`config.mk`:
```
export PLATFORM = ihp-sg13g2
export DESIGN_NAME = lmc_ram_master
export DESIGN_NICKNAME = d
export VERILOG_FILES = /design/src/rtl/lmc_mem_pkg.sv /design/src/rtl/lmc_ram_master.sv
export SDC_FILE = /design/constraint.sdc
export NUM_CORES = 1
export LEC_CHECK = 0
export ABC_AREA = 1
export BUFFER_PORTS_ARGS = -buffer_cell sg13g2_buf_2
export CORE_MARGIN = 25
export CORE_UTILIZATION = 49
export DETAILED_ROUTE_END_ITERATION = 8
export GPL_TIMING_DRIVEN = 0
export PLACE_DENSITY = 0.84
export SYNTH_ARGS = -nofsm -noshare
export SYNTH_HDL_FRONTEND = slang
export SYNTH_SLANG_ARGS = --single-unit
```
`constraint.sdc`:
```
create_clock -name clk -period 0.84 [get_ports clk]
set_input_delay 0.042 -clock clk [delete_from_list [all_inputs] [get_ports clk]]
set_output_delay 0.042 -clock clk [all_outputs]
set_load 0.05 [all_outputs]
```
`src/rtl/lmc_mem_pkg.sv`:
```
// Shared encodings for the LMC RAM master: command op codes and controller states.
package lmc_mem_pkg;

    typedef enum logic [1:0] {
        OP_READ  = 2'b00,
        OP_WRITE = 2'b01,
        OP_FILL  = 2'b10,
        OP_SUM   = 2'b11
    } op_e;

    typedef enum logic [1:0] {
        IDLE   = 2'b00,
        ACCESS = 2'b01,
        SWEEP  = 2'b10,
        RESP   = 2'b11
    } state_e;

endpackage

```
`src/rtl/lmc_ram_master.sv`:
```
// Initiator for the LMC single-port RAM: turns valid/ready commands into RAM accesses
// and recirculates RAM_out into data_in whenever it is not deliberately writing.
module lmc_ram_master
    import lmc_mem_pkg::*;
#(
    parameter int N = 2,
    parameter int M = 4
) (
    input  logic         clk,
    input  logic         rst_n,
    input  logic         cmd_valid,
    output logic         cmd_ready,
    input  logic [1:0]   cmd_op,
    input  logic [N-1:0] cmd_adr,
    input  logic [M-1:0] cmd_data,
    output logic         rsp_valid,
    input  logic         rsp_ready,
    output logic [M-1:0] rsp_data,
    output logic         busy,
    output logic [N-1:0] ram_adr,
    output logic [M-1:0] ram_data_in,
    input  logic [M-1:0] ram_out
);

    state_e       state;
    op_e          op_q;
    logic [N-1:0] adr_q;
    logic [N-1:0] cnt;
    logic [M-1:0] data_q;
    logic [M-1:0] acc;
    logic [M-1:0] rsp_data_q;
    logic [M-1:0] sum_next;
    logic         wr_en;

    assign sum_next = acc + ram_out;

    // Writes are gated by rst_n so an aborted FILL/WRITE never corrupts RAM during reset.
    always_comb begin
        wr_en = rst_n && ((state == ACCESS && op_q == OP_WRITE) ||
                          (state == SWEEP  && op_q == OP_FILL));
        ram_adr     = (state == SWEEP) ? cnt : adr_q;
        ram_data_in = wr_en ? data_q : ram_out;
    end

    assign cmd_ready = rst_n && (state == IDLE);
    assign rsp_valid = (state == RESP);
    assign busy      = (state != IDLE);
    assign rsp_data  = rsp_data_q;

    always_ff @(posedge clk) begin
        if (!rst_n) begin
            state      <= IDLE;
            op_q       <= OP_READ;
            adr_q      <= '0;
            data_q     <= '0;
            cnt        <= '0;
            acc        <= '0;
            rsp_data_q <= '0;
        end else begin
            case (state)
                IDLE: begin
                    if (cmd_valid) begin
                        op_q   <= op_e'(cmd_op);
                        adr_q  <= cmd_adr;
                        data_q <= cmd_data;
                        cnt    <= '0;
                        acc    <= '0;
                        state  <= cmd_op[1] ? SWEEP : ACCESS;
                    end
                end
                ACCESS: begin
                    rsp_data_q <= (op_q == OP_WRITE) ? data_q : ram_out;
                    state      <= RESP;
                end
                SWEEP: begin
                    cnt <= cnt + 1'b1;
                    if (op_q == OP_SUM)
                        acc <= sum_next;
                    if (cnt == '1) begin
                        rsp_data_q <= (op_q == OP_FILL) ? data_q : sum_next;
                        state      <= RESP;
                    end
                end
                RESP: begin
                    if (rsp_ready)
                        state <= IDLE;
                end
                default: state <= IDLE;
            endcase
        end
    end

endmodule

```
## Word-level counts from Yosys, hierarchy flattened

Cells that the tools add are included.

- Flip-flop bits (word level): 20
- Input port bits: 16
- Output and inout port bits: 13
- Word-level logic and storage cells: 50

- Add/sub/neg operators: 2
- Eq/ne operators: 11
- Muxes and demuxes: 16
- Reduce and logical (&&, ||, !) cells: 14

Operators by type and width:

| kind | count |
|---|---|
| $mux W4 | 6 |
| $pmux W4 S2 | 2 |
| $mux W2 | 6 |
| $eq A2 B2 Y1 const B | 5 |
| $pmux W2 S4 | 1 |
| $ne A2 B1 Y1 const B | 3 |
| $reduce_and A2 Y1 | 3 |
| $reduce_and A3 Y1 | 2 |
| $reduce_bool A2 Y1 | 3 |
| $add A4 B4 Y4 | 1 |
| $eq A2 B1 Y1 const B | 2 |
| $logic_and A1 B1 Y1 | 4 |
| $pmux W2 S2 | 1 |
| $add A2 B1 Y2 const B | 1 |
| $logic_not A2 Y1 | 1 |
| $ne A2 B2 Y1 const B | 1 |
| $logic_or A1 B1 Y1 | 1 |

## Longest topological paths before layout

Gate-level depths: netlist of run 1.

- Word-level depth: 5
- Gate-level depth with buffers: 9
- Depth with buffers taken out: 9

## Worst setup path after synthesis of run 1

OpenSTA, ideal clock, no wires.

- Kind: register to output
- Start point: register state[1]
- End point: output port ram_data_in[0]
- Arrival: 1.069 ns
- Required time: 0.798 ns
- Slack: -0.271 ns
- Stages on the path, launching flop included: 6
- Buffers on the path: 1
- Cells stage by stage: dfrbpq_1 nand2_2 nor2_2 o21ai_1 buf_4 o21ai_1

- Cells in the longest elaborated chain, start to end: 5
- Elaborated cells on any way between the ends: 7
- Classes of those cells: eq/ne (2); mux (1); reduce/logical (4)

Ends and longest elaborated chain:

| item | line | RTL |
|---|---|---|
| start, declared | lmc_ram_master.sv:25 | `state_e state;` |
| start signal, assigned | lmc_ram_master.sv:68 | `state <= cmd_op[1] ? SWEEP : ACCESS;` |
| $eq A2 B1 Y1 / $eq A2 B2 Y1 (equally long branches) | lmc_ram_master.sv:39, lmc_ram_master.sv:40 |  |
| $logic_and A1 B1 Y1 (on tied branches) | lmc_ram_master.sv:39, lmc_ram_master.sv:40 |  |
| $logic_or A1 B1 Y1 * | lmc_ram_master.sv:39 | `wr_en = rst_n && ((state == ACCESS && op_q == OP_WRITE) \|\|` |
| $logic_and A1 B1 Y1 * | lmc_ram_master.sv:39 |  |
| $mux W4 * | lmc_ram_master.sv:42 | `ram_data_in = wr_en ? data_q : ram_out;` |
| end, declared | lmc_ram_master.sv:21 | `output logic [M-1:0] ram_data_in,` |

Mark *: on every way between the ends. The rest lies on a longest branch, timed or not.

## Worst setup path after layout of run 1

- Start point: register state[0]
- End point: output port ram_data_in[3]

Same word-level chain as after synthesis.

==> results of run 1 <==
[state kept, by name, summed over array words and instances (netlist names)]
signal    flops
acc           4
data_q        4
rsp_data      4
adr_q         2
cnt           2
op_q          2
state         2
[metrics by stage]
stage / total power [mW] / instance area (um2) / setup WS, ns / std cells / hold slack, ns
floorplan: 2.376 / 2388 / -0.2379 / 183 / 0.1415
global placement: 2.627 / 2633 / -0.2041 / 210 / 0.2092
detailed placement: 2.663 / 2654 / -0.3310 / 213 / 0.2194
CTS: 3.295 / 3045 / -0.2452 / 243 / 0.0004884
global route: 3.657 / 3190 / -0.3614 / 250 / 0.006494
finish: 3.479 / 3190 / -0.2762 / 250 / 0.006048
[Yosys cell counts]
cell type / count / area [um2]
a21oi_1: 21 / 190.5
a21oi_2: 2 / 29.03
a221oi_1: 3 / 43.55
a22oi_1: 1 / 10.85
buf_1: 1 / 7.258
buf_4: 2 / 29.03
dfrbpq_1: 20 / 979.8
inv_1: 19 / 103.4
inv_2: 6 / 43.55
inv_4: 2 / 21.77
mux2_2: 1 / 19.96
nand2_1: 28 / 203.2
nand2_2: 3 / 32.66
nand2b_1: 2 / 18.14
nand3_1: 5 / 45.36
nor2_1: 10 / 72.58
nor2_2: 6 / 65.32
nor2b_1: 1 / 9.072
nor3_1: 1 / 9.072
nor3_2: 1 / 16.33
o21ai_1: 23 / 208.7
tiehi: 1 / 7.258
xnor2_1: 3 / 43.55
xor2_1: 2 / 29.03
[routing by layer]
metal / wire length [um] / track usage [%] / up-vias
Metal5: 17 / 0 / -
Metal3: 2022 / 7.585 / 65
Metal2: 3086 / 15.59 / 592
Metal1: - / - / 698
Metal4: 411 / 0.03367 / 4
[worst max-delay path, stage by stage, from the launching register on]
cell	delay (ns)
dfrbpq_2	0.22
inv_4	0.04
nand2_2	0.05
nor2_2	0.05
o21ai_1	0.11
buf_4	0.15
nand2_2	0.06
o21ai_1	0.05
buf_4	0.16
[kinds of logic after synthesis]
family | Yosys count | share of synthesized area (%)
flip-flops | 20 | 43.76
AND/OR/NAND/NOR | 57 | 21.07
other | 1 | 0.3242
AO/OA/AOI/OAI | 50 | 21.55
multiplexers | 1 | 0.8914
buffers and inverters | 30 | 9.157
XOR/XNOR | 5 | 3.242
[layout make-up]
cell class | instances | area [um2]
clock buffer | 7 | 59.88
fill | 198 | 1098
buffer | 3 | 36.29
tie | 20 | 145.2
sequential | 20 | 990.7
timing repair buffer | 60 | 669.5
multi-input combinational | 113 | 1101
inverter | 27 | 186.9
[power by group]
group          total, mW  internal (mW)  switching (mW)
clock              0.355          0.145           0.210
sequential          1.63           1.54          0.0843
combinational       1.50          0.631           0.867
[final timing paths]
| path | from | endpoint | slack (ns) |
|---|---|---|---|
| min reg2reg | rsp_data[3]$_SDFFE_PN0P_ | rsp_data[3]$_SDFFE_PN0P_ | 0.32 |
| min | cmd_adr[1] | adr_q[1]$_SDFFE_PN0P_ | 0.006 |
| max | state[0]$_SDFFE_PN0P_ | ram_data_in[3] | -0.28 |
| max reg2reg | state[0]$_SDFFE_PN0P_ | rsp_data[3]$_SDFFE_PN0P_ | -0.25 |
[what timing repair did]
item	CTS	global route
resized for setup	33	17
setup buffers	23	7
pin swaps	11	14
setup endpoints to repair	27	29
==> flow_summary.json, run 1 <==
{
  "fin_util_pct": 74.40,
  "cts_buffers": 5,
  "cts_root_buf": "buf_2",
  "firstDrtPassIters": 4,
  "well_tap_count": 0,
  "detail-route-antenna-nets": 0,
  "setup_viol": 28,
  "most-common-layout-cells": "buf_2 (29), nand2_1 (24), buf_1 (24)",
  "routabilityCongestion": 0.4994,
  "crit_path_max_fanout": 8,
  "synth_cells": 164,
  "status": "finished with violations",
  "arrival_ns": 1.07,
  "cts_hold_buffers": 0,
  "layout.cells.most_common": "buf_2",
  "avgSynthCellArea_um2": 13.65,
  "maxCapViolCount": 0,
  "netlist_area_mm2": 0.002239,
  "drc": 0,
  "drv_fanout": 0,
  "power.leakage_nw": 92.47,
  "core_area_mm2": 0.004287,
  "yosysWarnings": 1,
  "drv_slew": 0,
  "r2r_cells": 11,
  "cts_sinks": 20,
  "p_per_area_mw_per_mm2": 1091,
  "die_height_um": 117.6,
  "hold_violations": 0,
  "clockBufferDepth": 2,
  "ios": 29,
  "max-vdd-ir-drop_v": 0.01831,
  "grt.overflow.total": 0,
  "drt_wl_total_um": 5538,
  "fin_crit_sh_pct": 132.9,
  "path_clk_slew_ns": 0.06,
  "h-tree-depth": 2,
  "skew_ns": 0.006874,
  "cts_tree": "built",
  "rsz0062_at_grt": "true",
  "finalWorstSetupSlack_ns": -0.2762,
  "tns_ns": -4.858,
  "routedWlPerCell_um": 22.15,
  "rows": 17,
  "synth-seq-area-share_pct": 43.76,
  "viasPerCell": 5.436,
  "max_freq_mhz": 895.9,
  "syn2layout_area_growth_pct": 42.46,
  "drt_iter0_markers": 133,
  "finalNetCount": 266,
  "antennaDiodeCount": 0,
  "drive_gt1_share_pct": 36.00,
  "start_kind": "register",
  "criticalPathCategory": "register to output port",
  "initial_core_util_pct": 52.22,
  "hold_depth": 3,
  "grt_pass1_wl_um": 8560,
  "first_global_vias": 1373,
  "dieArea_mm2": 0.01383,
  "synth.distinct_cells": 24,
  "groute.usage.overall_pct": 5.559,
  "maxSlewHeadroom_pct": 93.60,
  "failed_checks": "negative setup slack",
  "cp-end-kind": "output port",
  "antenna_found_initial": 0,
  "min_path_type": "input port to register",
  "die_x_um": 117.6,
  "clkLatencyLatePin_ns": 0.20,
  "io_buffer_count": 27,
  "worst_slew_pin_slew_ns": 0.1606,
  "layout_min_cycle_time_ns": 1.116,
  "cp.required_ns": 0.80,
  "num_vias": 1359,
  "ys_ff_latch": 20,
  "hpwlAfterDp_um": 3725,
  "grt_max_degree": 9
}
No activity file was read; power rests on OpenSTA's default activity.
==> run 2: changes to the inputs <==
--- a/config.mk
+++ b/config.mk
@@ -5,13 +5,14 @@
 export SDC_FILE = /design/constraint.sdc
 export NUM_CORES = 1
 export LEC_CHECK = 0
-export ABC_AREA = 1
+export ABC_AREA = 0
 export BUFFER_PORTS_ARGS = -buffer_cell sg13g2_buf_2
 export CORE_MARGIN = 25
-export CORE_UTILIZATION = 49
+export CORE_UTILIZATION = 50
 export DETAILED_ROUTE_END_ITERATION = 8
 export GPL_TIMING_DRIVEN = 0
-export PLACE_DENSITY = 0.84
+export PLACE_DENSITY = 0.85
+export SLEW_MARGIN = 25
 export SYNTH_ARGS = -nofsm -noshare
 export SYNTH_HDL_FRONTEND = slang
 export SYNTH_SLANG_ARGS = --single-unit
==> flow_summary.json, run 2 <==
{
  "fin_util_pct": 79.23,
  "core_area_mm2": 0.004411,
  "placed_cells": 219,
  "min_path_type": "input port to register",
  "dieArea_mm2": 0.01427,
  "drc": 0,
  "ys.flop_type": "dfrbpq_1",
  "cp-end-kind": "output port",
  "yosysWarnings": 1,
  "synth_cells": 166,
  "layout.cells.most_common": "buf_2",
  "ios": 29,
  "tns_ns": -5.830,
  "failed_checks": "negative setup slack",
  "ys_ff_latch": 20,
  "crit_path_cell_trace": "buf_8 > nand2b_2 > nor2_2 > a21oi_2 > nand2b_2 > mux2_2 > buf_8",
  "rsz0062_at_grt": "true",
  "viasPerCell": 6.256,
  "io_buffer_count": 26,
  "synth_top_cell_area_share_pct": 40.63,
  "max-vdd-ir-drop_v": 0.005792,
  "hold_violations": 0,
  "register_area_um2": 990.7,
  "avgSynthCellArea_um2": 14.53,
  "cts_root_buf": "buf_2",
  "die_x_um": 119.4,
  "final_area_mm2": 0.003495,
  "finalWorstSetupSlack_ns": -0.4065,
  "num_vias": 1614,
  "criticalPathCategory": "register to output port",
  "drive_gt1_share_pct": 29.84,
  "well_tap_count": 0,
  "maxSlewHeadroom_pct": 91.96,
  "h-tree-depth": 2,
  "status": "finished with violations",
  "cts_tree": "built",
  "synth_area_leaders": "dfrbpq_1 (41%), a21oi_1 (7.5%), nand2_1 (6.0%), nand3_1 (6.0%), o21ai_1 (4.1%)",
  "crit_path_max_fanout": 4,
  "max_stage_delay_ns": 0.22,
  "drt_wl_total_um": 6886,
  "start_kind": "register",
  "syn2layout_area_growth_pct": 44.92,
  "clockBufferDepth": 2,
  "routedWlPerCell_um": 26.69,
  "fin_crit_sh_pct": 148.4,
  "reg2reg_slack_ns": -0.26,
  "multiInputGateArea_mm2": 0.001392,
  "yosys-top-cells-count": "a21oi_1 (20), dfrbpq_1 (20), nand2_1 (20)",
  "groute.usage.overall_pct": 6.564,
  "slowest_stage": "dfrbpq_2",
  "cts_buffers": 5,
  "netlist_area_mm2": 0.002411,
  "most-common-layout-cells": "buf_2 (31), buf_1 (28), tiehi (20)",
  "n_fill_cell": 177,
  "initial_core_util_pct": 54.67,
  "p_per_area_mw_per_mm2": 710.7,
  "skew_ns": 0.02578,
  "synth-seq-area-share_pct": 40.63,
  "setup_viol": 26,
  "detail-route-antenna-nets": 0,
  "drt_iter0_markers": 243,
  "drv_fanout": 0,
  "grt_pass1_wl_um": 10200,
  "antennaDiodeCount": 0,
  "cp.required_ns": 0.80,
  "clkLatencyLatePin_ns": 0.22,
  "routabilityCongestion": 0.5003,
  "first_global_vias": 1545,
  "grt.overflow.total": 0,
  "layout_min_cycle_time_ns": 1.247,
  "yosys.area.top_type": "dfrbpq_1",
  "maxCapViolCount": 0,
  "power_mw": 2.484,
  "firstDrtPassIters": 4,
  "hpwlAfterDp_um": 4566,
  "drv_slew": 0,
  "finalNetCount": 273,
  "rows": 17,
  "fin_cells": 258,
  "synth.distinct_cells": 33,
  "cts_sinks": 20,
  "power.leakage_nw": 87.97,
  "grt_max_degree": 9,
  "worst_slew_pin_slew_ns": 0.2015,
  "die_height_um": 119.4,
  "antenna_found_initial": 0,
  "place_area_mm2": 0.002896,
  "max_freq_mhz": 802.2,
  "arrival_ns": 1.20,
  "path_clk_slew_ns": 0.08
}
run 2: cell types whose count changed after synthesis, sizes merged, moves of 5 or more:
cell    delta
inv       -22
nand2b     +5
nand3     +11
nand3b     +5
nand2     -11
nor2       -5
o21ai     -12
mux2       +5
run 2: per-layer routing:
metal	wire, um	up-vias	share of wire [%]	global-route usage (%)
Metal5	1	-	0.015	0
Metal4	783	2	11	1.091
Metal1	-	768	-	-
Metal2	3330	730	48	17.46
Metal3	2770	114	40	8.884
run 2: where the power goes:
group	total, mW	switching [mW]	internal (mW)
clock network	0.389	0.230	0.158
registers	1.40	0.0335	1.36
logic	0.697	0.375	0.322
run 2: layout make-up:
| cell class | count | share of cell area [%] |
|---|---|---|
| multi-input cells | 133 | 39.82 |
| flip-flops and latches | 20 | 28.35 |
| clock buffers | 8 | 1.921 |
| plain buffers | 7 | 2.856 |
| repair buffers | 65 | 22.01 |
| tie cells | 20 | 4.154 |
| inverters | 5 | 0.8827 |
run 2: worst max-delay path: cells and delay by family, from the launching register on:
kind	cells	cell delay, ns
AO/OA/AOI/OAI	1	0.04
multiplexers	1	0.19
flip-flops	1	0.22
buffers and inverters	2	0.18
AND/OR/NAND/NOR	3	0.36
run 2: logic make-up after synthesis:
| family | count (synthesis) | synth area share [%] |
|---|---|---|
| muxes | 6 | 4.665 |
| buffers and inverters | 12 | 4.063 |
| other | 1 | 0.3010 |
| DFF | 20 | 40.63 |
| and+or+nand+nor | 84 | 32.06 |
| AOI/OAI and AO/OA | 40 | 16.47 |
| xor gates and xnor gates | 3 | 1.806 |
run 2: worst paths after layout:
kind	start	endpoint	depth (start not counted)
setup / recovery	op_q[0]$_SDFFE_PN0P_	ram_data_in[1]	7
hold / removal	cmd_adr[0]	adr_q[0]$_SDFFE_PN0P_	3
setup reg to reg	state[0]$_SDFFE_PN0P_	rsp_data[0]$_SDFFE_PN0P_	8
hold reg to reg	rsp_data[2]$_SDFFE_PN0P_	rsp_data[2]$_SDFFE_PN0P_	2
run 2: through the flow:
step / hold slack [ns] / setup WS [ns]
2_1_floorplan: 0.1275 / -0.09612
3_3_place_gp: 0.2003 / -0.2646
3_5_place_dp: 0.2081 / -0.4209
4_1_cts: 0.006858 / -0.3943
5_1_grt: 0.005583 / -0.4945
6_report: 0.01756 / -0.4065
run 2: timing repair:
action                                  in CTS  in global routing
hold endpoints to repair                     3                  1
hold buffers                                 3                  1
endpoints found under the setup margin      27                 29
setup buffers                               22                  7
pin swaps                                   10                  7
resized for setup                           31                 14
==> run 3: changes to the inputs <==
--- a/config.mk
+++ b/config.mk
@@ -12,6 +12,7 @@
 export DETAILED_ROUTE_END_ITERATION = 8
 export GPL_TIMING_DRIVEN = 0
 export PLACE_DENSITY = 0.85
+export SETUP_SLACK_MARGIN = 0.3
 export SLEW_MARGIN = 25
 export SYNTH_ARGS = -nofsm -noshare
 export SYNTH_HDL_FRONTEND = slang
==> flow_summary.json, run 3 (same netlist as run 2, synthesis figures left out) <==
{
  "hpwlAfterDp_um": 4425,
  "fin_crit_sh_pct": 153.9,
  "drive_gt1_share_pct": 35.96,
  "power.leakage_nw": 79.44,
  "criticalPathCategory": "register to output port",
  "drv_slew": 0,
  "antennaDiodeCount": 0,
  "detail-route-antenna-nets": 0,
  "clockBufferDepth": 2,
  "finalWorstSetupSlack_ns": -0.4530,
  "layout.cells.most_common": "buf_1",
  "metal4_length_um": 945,
  "combPwrFrac_pct": 33.2,
  "rsz0062_at_grt": "true",
  "grt_pass1_wl_um": 9835,
  "die_height_um": 119.4,
  "drv_fanout": 0,
  "groute.usage.overall_pct": 6.298,
  "dieArea_mm2": 0.01427,
  "start_kind": "register",
  "clkLatencyLatePin_ns": 0.21,
  "skew_ns": 0.02171,
  "metal2_length_um": 3573,
  "routedWlPerCell_um": 27.73,
  "crit_path_cell_trace": "nand2b_1 > buf_8 > nor2_2 > a21oi_1 > nand2b_2 > mux2_2 > buf_8",
  "switching_share_pct": 26.07,
  "p_int_mw": 1.995,
  "power_mw": 2.699,
  "cts_tree": "built",
  "hold_violations": 1,
  "layout_min_cycle_time_ns": 1.293,
  "routabilityCongestion": 0.5004,
  "firstDrtPassIters": 4,
  "cts_root_buf": "buf_2",
  "n_fill_cell": 141,
  "p_seq_share_pct": 52.1,
  "crit_start": "state[1]$_SDFFE_PN0P_",
  "first_global_vias": 1517,
  "antenna_found_initial": 0,
  "holdCritStartpoint": "rsp_ready",
  "max-vdd-ir-drop_v": 0.006689,
  "final_area_mm2": 0.003801,
  "syn2layout_area_growth_pct": 57.64,
  "path_clk_slew_ns": 0.07,
  "finalNetCount": 282,
  "place_area_mm2": 0.002903,
  "routed.top_layer": "Metal5",
  "cp-end-kind": "output port",
  "holdWs_ns": -0.0007184,
  "min_path_type": "input port to register",
  "well_tap_count": 0,
  "wl_metal3_um": 2884,
  "cts_buffers": 5,
  "drt_wl_total_um": 7405,
  "maxCapViolCount": 0,
  "drc": 0,
  "core_area_mm2": 0.004411,
  "p_per_area_mw_per_mm2": 710.0,
  "slowest_stage": "dfrbpq_2",
  "power.net_switching_mw": 0.7035,
  "critPathMostFrequentCell": "buf_8",
  "num_vias": 1717,
  "io_buffer_count": 26,
  "maxSlewHeadroom_pct": 90.74,
  "clockPowerShare_pct": 14.6,
  "die_x_um": 119.4,
  "grt_max_degree": 9,
  "worst_slew_pin_slew_ns": 0.2323,
  "viasPerCell": 6.431,
  "rows": 17,
  "grt.overflow.total": 0,
  "cp.required_ns": 0.80,
  "max_freq_mhz": 773.4,
  "failed_checks": "negative hold slack, negative setup slack",
  "status": "finished with violations",
  "max_stage_delay_ns": 0.23,
  "arrival_ns": 1.25,
  "crit_path_max_fanout": 5,
  "h-tree-depth": 2,
  "most-common-layout-cells": "buf_1 (33), buf_2 (28), buf_8 (21)",
  "setup_viol": 28,
  "cts_sinks": 20,
  "drt_iter0_markers": 208,
  "initial_core_util_pct": 54.67,
  "rr_startpoint": "op_q[0]$_SDFFE_PN0P_",
  "ios": 29
}
## run 3: cell types whose count changed in the layout (fill, tap and decap cells not counted), sizes merged
cell | previous run | this run
dlygate4sd3 | 4 | 2
buf | 76 | 87
## run 3: critical path: cells and delay by family (launching register included)
family,cells,cell delay (ns)
compound gates,1,0.05
mux,1,0.19
buf+inv,2,0.21
simple gates,3,0.37
flops,1,0.23
## run 3: cell type report
type                            count  area [um2]  area share [%]
Sequential cell                    20       997.9           26.25
Buffer                              7       103.4           2.721
Tie cell                           20       145.2           3.819
Inverter                            5       45.36           1.193
Multi-Input combinational cell    133        1426           37.52
Clock buffer                        8       67.13           1.766
Timing Repair Buffer               74        1016           26.73
## run 3: routing by layer
metal   up-vias  track usage [%]
Metal3      142            8.428
Metal5        -                0
Metal4        2           0.5622
Metal1      787                -
Metal2      786            17.36
## run 3: power groups by stage
stage | logic, mW | clock network [mW] | registers, mW
detailed placement | 0.495 | 0 | 1.43
global route | 0.945 | 0.449 | 1.41
floorplan | 0.322 | 0 | 1.45
CTS | 0.736 | 0.395 | 1.40
global placement | 0.459 | 0 | 1.43
finish | 0.896 | 0.395 | 1.41
## run 3: final timing paths
kind / end / slack [ns] / cells past startpoint
max: ram_data_in[2] / -0.45 / 7
min: state[1]$_SDFFE_PN0P_ / -0.0007 / 2
max reg2reg: rsp_data[2]$_SDFFE_PN0P_ / -0.40 / 10
min reg2reg: adr_q[0]$_SDFFE_PN0P_ / 0.32 / 2
## run 3: timing repair
item | in CTS | in global routing
setup buffers | 32 | 6
pin swaps | 23 | 17
endpoints found under the hold margin | 2 | 2
resized for setup | 59 | 23
cloned | 0 | 0
hold buffers | 1 | 1
setup endpoints to repair | 33 | 33
## run 3: through the flow
| step | worst slack, ns | cells | TNS (ns) | utilization [%] | hold WS [ns] |
|---|---|---|---|---|---|
| 2_1_floorplan | -0.09369 | 185 | -0.9017 | - | 0.1276 |
| 3_3_place_gp | -0.2755 | 211 | -2.921 | 64.50 | 0.2002 |
| 3_5_place_dp | -0.4319 | 219 | -5.502 | 65.82 | 0.2065 |
| 4_1_cts | -0.3737 | 260 | -4.029 | 80.79 | -0.01014 |
| 5_1_grt | -0.5272 | 267 | -8.210 | 86.18 | -0.01251 |
| 6_report | -0.4530 | 267 | -6.624 | 86.18 | -0.0007184 |
